===== config.mk =====
export PLATFORM = ihp-sg13g2
export DESIGN_NAME = sort_result_serializer
export DESIGN_NICKNAME = d
export VERILOG_FILES = /design/src/rtl/sort_pkg.sv /design/src/rtl/sort_valid_pipe.sv /design/src/rtl/sort_result_serializer.sv
export SDC_FILE = /design/constraint.sdc
export NUM_CORES = 1
export LEC_CHECK = 0
export CORE_MARGIN = 22
export CORE_UTILIZATION = 50
export CTS_CLUSTER_SIZE = 4
export DETAILED_ROUTE_END_ITERATION = 8
export DONT_BUFFER_PORTS = 1
export PLACE_DENSITY = 0.68
export SYNTH_ARGS = -nofsm -noshare
export SYNTH_HDL_FRONTEND = slang
export SYNTH_SLANG_ARGS = --single-unit

===== constraint.sdc =====
create_clock -name clk -period 2 [get_ports clk]
set_input_delay 0.1 -clock clk [delete_from_list [all_inputs] [get_ports clk]]
set_output_delay 0.1 -clock clk [all_outputs]
set_load 0.05 [all_outputs]

===== src/rtl/sort_pkg.sv =====
// ---------------------------------------------------------------------------
// sort_pkg
// Shared definitions for the sorting-network family (sorter, feeder and the
// result serializer). Holds the frame geometry and sorter pipeline depth so
// every block agrees on them.
//   data_t        : one sorted word
//   SORT_N        : words per frame (sorter width)
//   SORT_LATENCY  : sorter pipeline depth in clock edges
// ---------------------------------------------------------------------------
package sort_pkg;

    localparam int SORT_WIDTH   = 32;
    localparam int SORT_N       = 10;
    localparam int SORT_LATENCY = 8;

    typedef logic [SORT_WIDTH-1:0] data_t;

endpackage


===== src/rtl/sort_valid_pipe.sv =====
// ---------------------------------------------------------------------------
// sort_valid_pipe
// Launch-tag delay line matched to the sorter latency. A tag enters at bit 0
// with launch_i and reaches the last bit exactly when the sorter output holds
// that frame's result.
//   clk       in   rising-edge clock
//   rst       in   asynchronous, active-high reset (clears all tags)
//   launch_i  in   frame presented to the sorter this cycle
//   tap_o     out  sorter output carries a launched frame this cycle
//   any_o     out  at least one frame is in flight
// LATENCY must be 2 or more.
// ---------------------------------------------------------------------------
module sort_valid_pipe #(
    parameter int LATENCY = 8
) (
    input  logic clk,
    input  logic rst,
    input  logic launch_i,
    output logic tap_o,
    output logic any_o
);

    logic [LATENCY-1:0] tag_q;
    logic [LATENCY-1:0] tag_d;

    always_comb begin
        tag_d = {tag_q[LATENCY-2:0], launch_i};
    end

    always_ff @(posedge clk or posedge rst) begin
        if (rst) begin
            tag_q <= '0;
        end else begin
            tag_q <= tag_d;
        end
    end

    assign tap_o = tag_q[LATENCY-1];
    assign any_o = |tag_q;

endmodule


===== src/rtl/sort_result_serializer.sv =====
// ---------------------------------------------------------------------------
// sort_result_serializer
// Drain side of the pipelined sorter. Captures each emerging sorted frame
// into a 2-slot buffer and streams its words out one per beat, lane 0 first,
// on a valid/ready interface with a last marker.
//   clk        in   rising-edge clock shared with the sorter
//   rst        in   asynchronous, active-high reset
//   launch     in   upstream presents a frame to the sorter this cycle
//   sort_in    in   sorter outputs, lane k = sort_k
//   out_data   out  current stream word (0 when out_valid=0)
//   out_valid  out  out_data is valid
//   out_ready  in   consumer accepts the word at this edge
//   out_last   out  current word is the final word of its frame
//   overflow   out  sticky: a frame was dropped because both slots were full
//   busy       out  a frame is in flight in the sorter or buffered here
//
// Handshake: a beat happens at a rising edge where out_valid && out_ready.
// While out_valid=1 and out_ready=0, out_data and out_last hold steady;
// out_valid never drops without a beat.
// ---------------------------------------------------------------------------
module sort_result_serializer
    import sort_pkg::*;
#(
    parameter int N       = SORT_N,
    parameter int WIDTH   = SORT_WIDTH,
    parameter int LATENCY = SORT_LATENCY
) (
    input  logic               clk,
    input  logic               rst,
    input  logic               launch,
    input  logic [N*WIDTH-1:0] sort_in,
    output logic [WIDTH-1:0]   out_data,
    output logic               out_valid,
    input  logic               out_ready,
    output logic               out_last,
    output logic               overflow,
    output logic               busy
);

    localparam int IDX_W = $clog2(N);
    localparam logic [IDX_W-1:0] LAST_IDX = IDX_W'(N - 1);

    logic tap;
    logic tags_any;

    sort_valid_pipe #(
        .LATENCY (LATENCY)
    ) u_valid_pipe (
        .clk      (clk),
        .rst      (rst),
        .launch_i (launch),
        .tap_o    (tap),
        .any_o    (tags_any)
    );

    // Buffer storage is deliberately unreset: contents are only read once a
    // slot has been written, and occupancy gates everything visible.
    logic [N*WIDTH-1:0] slot_q [2];

    logic [1:0]       occ_q,  occ_d;
    logic             head_q, head_d;
    logic             tail_q, tail_d;
    logic [IDX_W-1:0] idx_q,  idx_d;
    logic             ovf_q,  ovf_d;

    logic             beat;
    logic             last_beat;
    logic             cap;
    logic             drop;
    logic [N*WIDTH-1:0] head_frame;

    always_comb begin
        beat      = out_valid && out_ready;
        last_beat = beat && (idx_q == LAST_IDX);
        // When full, a last-beat pop frees the head slot at the same edge;
        // tail equals head in that state, so the capture lands in the freed slot.
        cap       = tap && ((occ_q != 2'd2) || last_beat);
        drop      = tap && !cap;

        occ_d = occ_q;
        if (cap && !last_beat) begin
            occ_d = occ_q + 2'd1;
        end else if (!cap && last_beat) begin
            occ_d = occ_q - 2'd1;
        end

        head_d = last_beat ? ~head_q : head_q;
        tail_d = cap ? ~tail_q : tail_q;

        idx_d = idx_q;
        if (beat) begin
            idx_d = (idx_q == LAST_IDX) ? '0 : idx_q + 1'b1;
        end

        ovf_d = ovf_q | drop;
    end

    always_ff @(posedge clk or posedge rst) begin
        if (rst) begin
            occ_q  <= '0;
            head_q <= 1'b0;
            tail_q <= 1'b0;
            idx_q  <= '0;
            ovf_q  <= 1'b0;
        end else begin
            occ_q  <= occ_d;
            head_q <= head_d;
            tail_q <= tail_d;
            idx_q  <= idx_d;
            ovf_q  <= ovf_d;
        end
    end

    always_ff @(posedge clk) begin
        if (cap) begin
            slot_q[tail_q] <= sort_in;
        end
    end

    always_comb begin
        head_frame = slot_q[head_q];
        out_valid  = (occ_q != 2'd0);
        out_data   = out_valid ? head_frame[int'(idx_q)*WIDTH +: WIDTH] : '0;
        out_last   = out_valid && (idx_q == LAST_IDX);
        overflow   = ovf_q;
        busy       = out_valid || tags_any;
    end

endmodule


==> summary.md, run 1 <==
| Metric | Value |
|---|---|
| Fraction of layout cells with a size suffix above 1 | 21.0% |
| Post-synthesis compound-gate area fraction | 4.93% |
| Crit path kind | register to output pin |
| Post-Syn Instances | 2363 |
| H-Tree Depth | 5 |
| Synth Warn # | 1 |
| Final Hold Violating Endpoints | 0 |
| Outcome | finished with violations |
| Final GP Congestion | 0.558 |
| Global Route Usage Sum | 12.1% |
| Crit-path slowest cell | nand3_1 |
| Crit path cell chain | buf_8 > buf_4 > buf_2 > o21ai_1 > a22oi_1 > nand3_1 > nand3_1 > buf_8 |
| DR vias | 22400 |
| Pleak | 3100 nW |
| Clk root buf | buf_16 |
| Max FO, Critical Path | 7 |
| Clock sink count | 657 |
| Clk pin slew, worst setup/hold paths | 0.02 ns |
| Max-fanout violation count | 1 |
| Core area | 114000 µm² |
| DRT Wirelength | 139000 µm |
| Synth-to-layout area growth | 36.6% |
| Metal4 wire len | 3270 µm |
| Hold Path Class | input port to register |
| Failing checks | fanout limit, setup timing |
| ANT cells | 0 |
| Antenna viol nets, final | 0 |
| WL per Instance | 37.1 µm |
| Netlist cell types | 29 |
| FP Rows | 89 |
| Number of synthesized register bits | 657 |
| CTS tree | done |
| Synth top area cells | dfrbpq_1, mux2_2, mux2_1 |
| Post-synthesis mux area share | 23.3% |
| R2r setup slk | 0.14 ns |
| Mapped Area | 57700 µm² |
| Clock buffer depth | 4 |
| Finish-stage setup viols | 8 |
| CP Data Arrival Time | 2.02 ns |
| Commonest cells post-synth | dfrbpq_1, mux2_1, mux2_2, nand2b_1, o21ai_1 |
| Post-route clock skew | 0.0194 ns |
| # fillers | 4511 |
| Worst Path Required | 1.90 ns |
| Wl on Metal2 | 76000 µm |
| CTS Buf Count | 214 |
| Starting density of the core | 50.5% |
| Power per cell area | 930 nW/µm² |
| Largest net degree at the start of global routing | 17 |
| HPWL after DPL | 106000 µm |
| VDD IR-drop max | 0.0352 V |
| Fin. max-slew vios | 0 |
| First-pass GRT wire length | 198000 µm |
| DR WL Metal3 | 59900 µm |
| Port Buffers | 0 |
| # IOs | 360 |
| Post-synthesis simple-gate area fraction | 8.34% |
| Worst Setup End Kind | output pin |
| Overflow after GRT | 0 |
| Final cycle utilization of the critical path | 106% |
| Sequential fraction of the synthesis area | 55.8% |
| Final core occ | 69.0% |
| Max_cap viols | 0 |
| Via density | 5.98 |
| Setup WS post-layout | -0.120 ns |
| Fin crit period | 2.12 ns |
| DR pass1 iterations | 5 |
| # Taps | 0 |
| Worst skew pair latency | 0.41 ns |
| RSZ-0062 raised after global routing | true |
| Initial antenna violation count | 8 |
| Top FF cell, synth | dfrbpq_1 |
| Power, Total | 73.3 mW |
| Critical path launch point type | register |
| Via count of the first global-routing pass | 23600 |
| Cell with the most instances after synthesis | dfrbpq_1 |
| Worst slew pin tran | 0.487 ns |
| Die area | 147000 µm² |
| Crit path largest cell delay | 0.45 ns |
| FMAX | 472 MHz |
| DRC errors left | 0 |
| Nets@finish | 4069 |
| Slew headroom | 80.6% |
| Area fraction of the dominant cell type after synthesis | 55.8% |
| Die height | 384 µm |
| Post-synth top area cell | dfrbpq_1 |
| Die Wd | 384 µm |
| Initial drt markers | 1375 |
| Xor/xnor share of the synthesized area | 0.126% |
| Largest family of logic cells by synthesized area | multiplexers |
| Average size of a mapped cell | 24.4 µm² |
per-stage QoR:
stage          setup TNS, ns  setup slack (ns)  area (µm²)  cells  hold slack (ns)
6_report              -0.195            -0.120       78800   3750            0.131
5_1_grt                -5.11            -0.259       78800   3750           0.0616
2_1_floorplan              0             0.560       62300   3002            0.132
4_1_cts               -0.977            -0.108       77900   3737           0.0638
3_5_place_dp               0             0.139       61400   3178            0.135
3_3_place_gp               0             0.184       61400   3178            0.135
critical path, delay by kind of cell (launching register included):
family,cells,cell delay [ns]
and+or+nand+nor,2,0.64
buffers and inverters,4,0.46
DFF,1,0.27
AOI/OAI and AO/OA,2,0.22
per-layer routing:
layer	share of wire [%]	vias to the layer above	track usage, %
Metal5	0.091	-	0
Metal4	2.3	26	0.251
Metal3	43	519	18.8
Metal2	55	10700	30.3
Metal1	-	11200	-
layout make-up:
cell class / count / area [µm²] / share of cell area, %
clock buffers: 219 / 9930 / 12.6
multi-input cells: 1515 / 21200 / 26.9
flip-flops and latches: 657 / 32200 / 40.8
repair buffers: 713 / 10800 / 13.7
tie cells: 640 / 4640 / 5.89
inverters: 4 / 23.6 / 0.0299
clock inverters: 2 / 12.7 / 0.0161
final timing paths:
check                                   endpoint  cells past startpoint                  start
min reg2reg                u_valid_pipe.tag_q[4]                      0  u_valid_pipe.tag_q[3]
max in group asynchronous               occ_q[0]                      4                    rst
max                                 out_data[18]                      8                 head_q
min                        u_valid_pipe.tag_q[0]                      1                 launch
max reg2reg                       slot_q[1][261]                      7               occ_q[0]
min in group asynchronous  u_valid_pipe.tag_q[0]                      2                    rst
flip-flops by register name, summed over array words and instances (netlist names):
name                flops
head_q                  1
occ_q                   2
tail_q                  1
overflow                1
slot_q                640
idx_q                   4
u_valid_pipe.tag_q      8
placed cells by master (no fill, tap or decap):
| cell | n |
|---|---|
| nand2b_2 | 2 |
| xor2_1 | 1 |
| dlygate4sd3_1 | 323 |
| nand3_1 | 130 |
| nor2b_1 | 2 |
| mux2_2 | 320 |
| nand4_1 | 33 |
| dfrbpq_1 | 654 |
| o21ai_1 | 197 |
| nor2_2 | 1 |
| inv_2 | 2 |
| nor2_1 | 3 |
| nand2_1 | 100 |
| and2_2 | 2 |
| dfrbpq_2 | 3 |
| or4_1 | 1 |
| buf_2 | 87 |
| nor4_1 | 2 |
| or2_1 | 1 |
| buf_16 | 241 |
| xnor2_1 | 4 |
| mux4_1 | 32 |
| nand2b_1 | 260 |
| buf_8 | 88 |
| and2_1 | 2 |
| nor2b_2 | 1 |
| tiehi | 640 |
| buf_1 | 157 |
| nor3_2 | 2 |
| buf_4 | 36 |
| mux2_1 | 322 |
| a22oi_1 | 96 |
| inv_1 | 4 |
| a21oi_2 | 1 |
report_power, final:
part | internal, mW | switching, mW
registers | 26.9 | 2.48
logic | 12.4 | 10.0
clock network | 15.9 | 5.67
repair_timing:
item / 4_1_cts / 5_1_grt
gates resized for setup: 186 / 98
hold buffers: 323 / 0
setup buffers: 16 / 15
setup endpoints to repair: 32 / 34
pin swaps: 97 / 90
hold endpoints to repair: 649 / 0
kinds of logic (layout without fill, tap and decap cells):
logic type                after synthesis  in the layout
muxes                                 674            674
DFF                                   657            657
and+or+nand+nor                       542            542
AOI/OAI and AO/OA                     294            294
buffers and inverters                 190            938
xor gates and xnor gates                5              5
other                                   1            640
No activity file was read; power rests on OpenSTA's default activity.
==> inputs of run 2 (changes only) <==
==> constraint.sdc (replaced) <==
create_clock -name clk -period 2.7 [get_ports clk]
set_input_delay 0.135 -clock clk [delete_from_list [all_inputs] [get_ports clk]]
set_output_delay 0.135 -clock clk [all_outputs]
set_load 0.01 [all_outputs]
==> run 2 against run 1 <==
Final cell count fell by 2.4%. Clock skew fell by 0.0055 ns. Power fell by 31%. The flow finishes with violations (fanout limit). Cell area fell by 4.1%. Largest power group unchanged.
==> summary.md, run 2 (synthesis results as in run 1) <==
| Metric | Value |
|---|---|
| Outcome | finished with violations |
| Failing checks | fanout limit |
| Clock Power Share | 31.3% |
| Crit path cell chain | buf_1 > nor2b_1 > buf_2 > buf_1 > a22oi_1 > nand3_1 > nand3_1 |
| Max-fanout violation count | 1 |
| Antenna viol nets, final | 0 |
| Worst Path Required | 2.57 ns |
| RSZ-0062 raised after global routing | false |
| Seq pwr share | 42.7% |
| Largest net degree at the start of global routing | 17 |
| CP Data Arrival Time | 2.32 ns |
| Hold Path Class | input port to register |
| FMAX | 408 MHz |
| Overflow after GRT | 0 |
| Starting density of the core | 50.5% |
| Clk pin slew, worst setup/hold paths | 0.02 ns |
| Final GP Congestion | 0.568 |
| WL per Instance | 37.6 µm |
| Worst Min Path Start | launch |
| Post-CTS setup buffer count | 0 |
| Worst slew pin tran | 0.553 ns |
| # IOs | 360 |
| Switching part of the total | 24.2% |
| Crit path largest cell delay | 0.50 ns |
| First-pass GRT wire length | 198000 µm |
| Reg-to-Reg Start | occ_q[0] |
| Crit path capture | out_data[16] |
| Fin crit period | 2.45 ns |
| Global Route Usage Sum | 12.0% |
| GR Layer Usage Metal4 | 0.0685% |
| Metal3 usage | 18.8% |
| Int Power | 38.6 mW |
| Top Registers | slot_q x640, u_valid_pipe.tag_q x8, idx_q x4 |
| FP Rows | 89 |
| CTS Buf Count | 214 |
| Final cycle utilization of the critical path | 90.7% |
| VDD IR-drop max | 0.0172 V |
| CP top delay family | simple AND/OR/NAND/NOR gates |
| Via count of the first global-routing pass | 23300 |
| Initial drt markers | 1134 |
| DRC errors left | 0 |
| Pleak | 3170 nW |
| CTS tree | done |
| Synth-to-layout area growth | 31.0% |
| GRT Metal2 Usage | 30.3% |
| Crit path kind | register to output pin |
| Cells after DPL | 3113 |
| DR pass1 iterations | 5 |
| Initial antenna violation count | 11 |
| Max FO, Critical Path | 8 |
| Top Usage Layer GRT | Metal2 |
| Power per cell area | 673 nW/µm² |
| Final Hold Violating Endpoints | 0 |
| DRT Wirelength | 138000 µm |
| DR vias | 21900 |
| Reg2Reg Capture Point | slot_q[1][262] |
| Sw Pwr | 12.3 mW |
| Worst Setup End Kind | output pin |
| Comb pwr share | 26.0% |
| Post-route clock skew | 0.0139 ns |
| Nets@finish | 3976 |
| Finish-stage setup viols | 0 |
| # fillers | 4883 |
| Via density | 5.97 |
| Max reg flops | 640 |
| Final Non-Filler Cells | 3660 |
| R2r setup slk | 0.65 ns |
| Most frequent cells in the layout | dfrbpq_1, tiehi, dlygate4sd3_1, mux2_1, mux2_2 |
| Fin. max-slew vios | 0 |
| Critical path depth | 7 |
| Port Buffers | 0 |
| Die area | 147000 µm² |
| Clk root buf | buf_16 |
| Total negative slack | 0 ns |
| Die height | 384 µm |
| R2R depth | 9 |
| Post-CTS Resized | 0 |
| Crit path launch | idx_q[1] |
| Max_cap viols | 0 |
| Critical path launch point type | register |
| Core area | 114000 µm² |
| Commonest non-fill, non-tap cell in the layout | dfrbpq_1 |
| # Taps | 0 |
| Slew headroom | 77.9% |
| Clock sink count | 657 |
| Worst skew pair latency | 0.41 ns |
| Fraction of layout cells with a size suffix above 1 | 15.8% |
| Power, Total | 50.9 mW |
| H-Tree Depth | 5 |
| Crit-path slowest cell | nor2b_1 |
| Most flops, register | slot_q |
| HPWL after DPL | 108000 µm |
| WP buf/inv | 3 |
| Clock buffer depth | 4 |
| Die Wd | 384 µm |
-- run 2: cell count changes in the layout (fill, tap and decap cells not counted), moves of 22 or more --
cell	delta
buf_8	-83
buf_1	+107
buf_16	-22
buf_2	-64
buf_4	-31
-- run 2: worst min path at each step --
stage / to / depth (start not counted)
global placement: u_valid_pipe.tag_q[0] / 0
floorplan: u_valid_pipe.tag_q[0] / 0
finish: u_valid_pipe.tag_q[0] / 1
CTS: u_valid_pipe.tag_q[0] / 1
detailed placement: u_valid_pipe.tag_q[0] / 0
global route: u_valid_pipe.tag_q[0] / 1
-- run 2: repair_timing --
item,in CTS,in global routing
setup endpoints to repair,0,0
hold endpoints to repair,648,0
hold buffers,323,0
-- run 2: per-layer routing --
metal / share of wire [%] / routed length (µm)
Metal2: 55 / 75500
Metal3: 43 / 59400
Metal4: 2.0 / 2690
Metal5: 0.14 / 188
-- run 2: per-stage QoR --
stage | hold slack, ns | area (µm²) | utilization [%] | setup WS [ns]
global route | 0.108 | 75600 | 66.2 | 0.105
detailed placement | 0.171 | 60300 | 52.9 | 0.653
floorplan | 0.167 | 62300 | - | 1.26
finish | 0.167 | 75600 | 66.2 | 0.250
CTS | 0.120 | 75600 | 66.2 | 0.218
global placement | 0.172 | 60300 | 52.9 | 0.732
-- run 2: power groups by stage --
stage | combinational (mW) | clock, mW | sequential [mW]
after floorplan | 10.7 | 0 | 21.0
after global placement | 12.4 | 0 | 21.5
after detailed placement | 12.6 | 0 | 21.8
after CTS | 13.1 | 15.9 | 21.7
after global routing | 14.2 | 16.4 | 22.1
final | 13.3 | 15.9 | 21.7
-- run 2: final cells by class --
cell class              count  area (µm²)  share of cell area [%]
inverters                   4        21.8                  0.0288
clock inverters             2        12.7                  0.0168
multi-input cells        1515       21200                    28.0
diodes                      3        16.3                  0.0216
clock buffers             219        9930                    13.1
flip-flops and latches    657       32200                    42.6
repair buffers            620        7590                    10.0
tie cells                 640        4640                    6.15
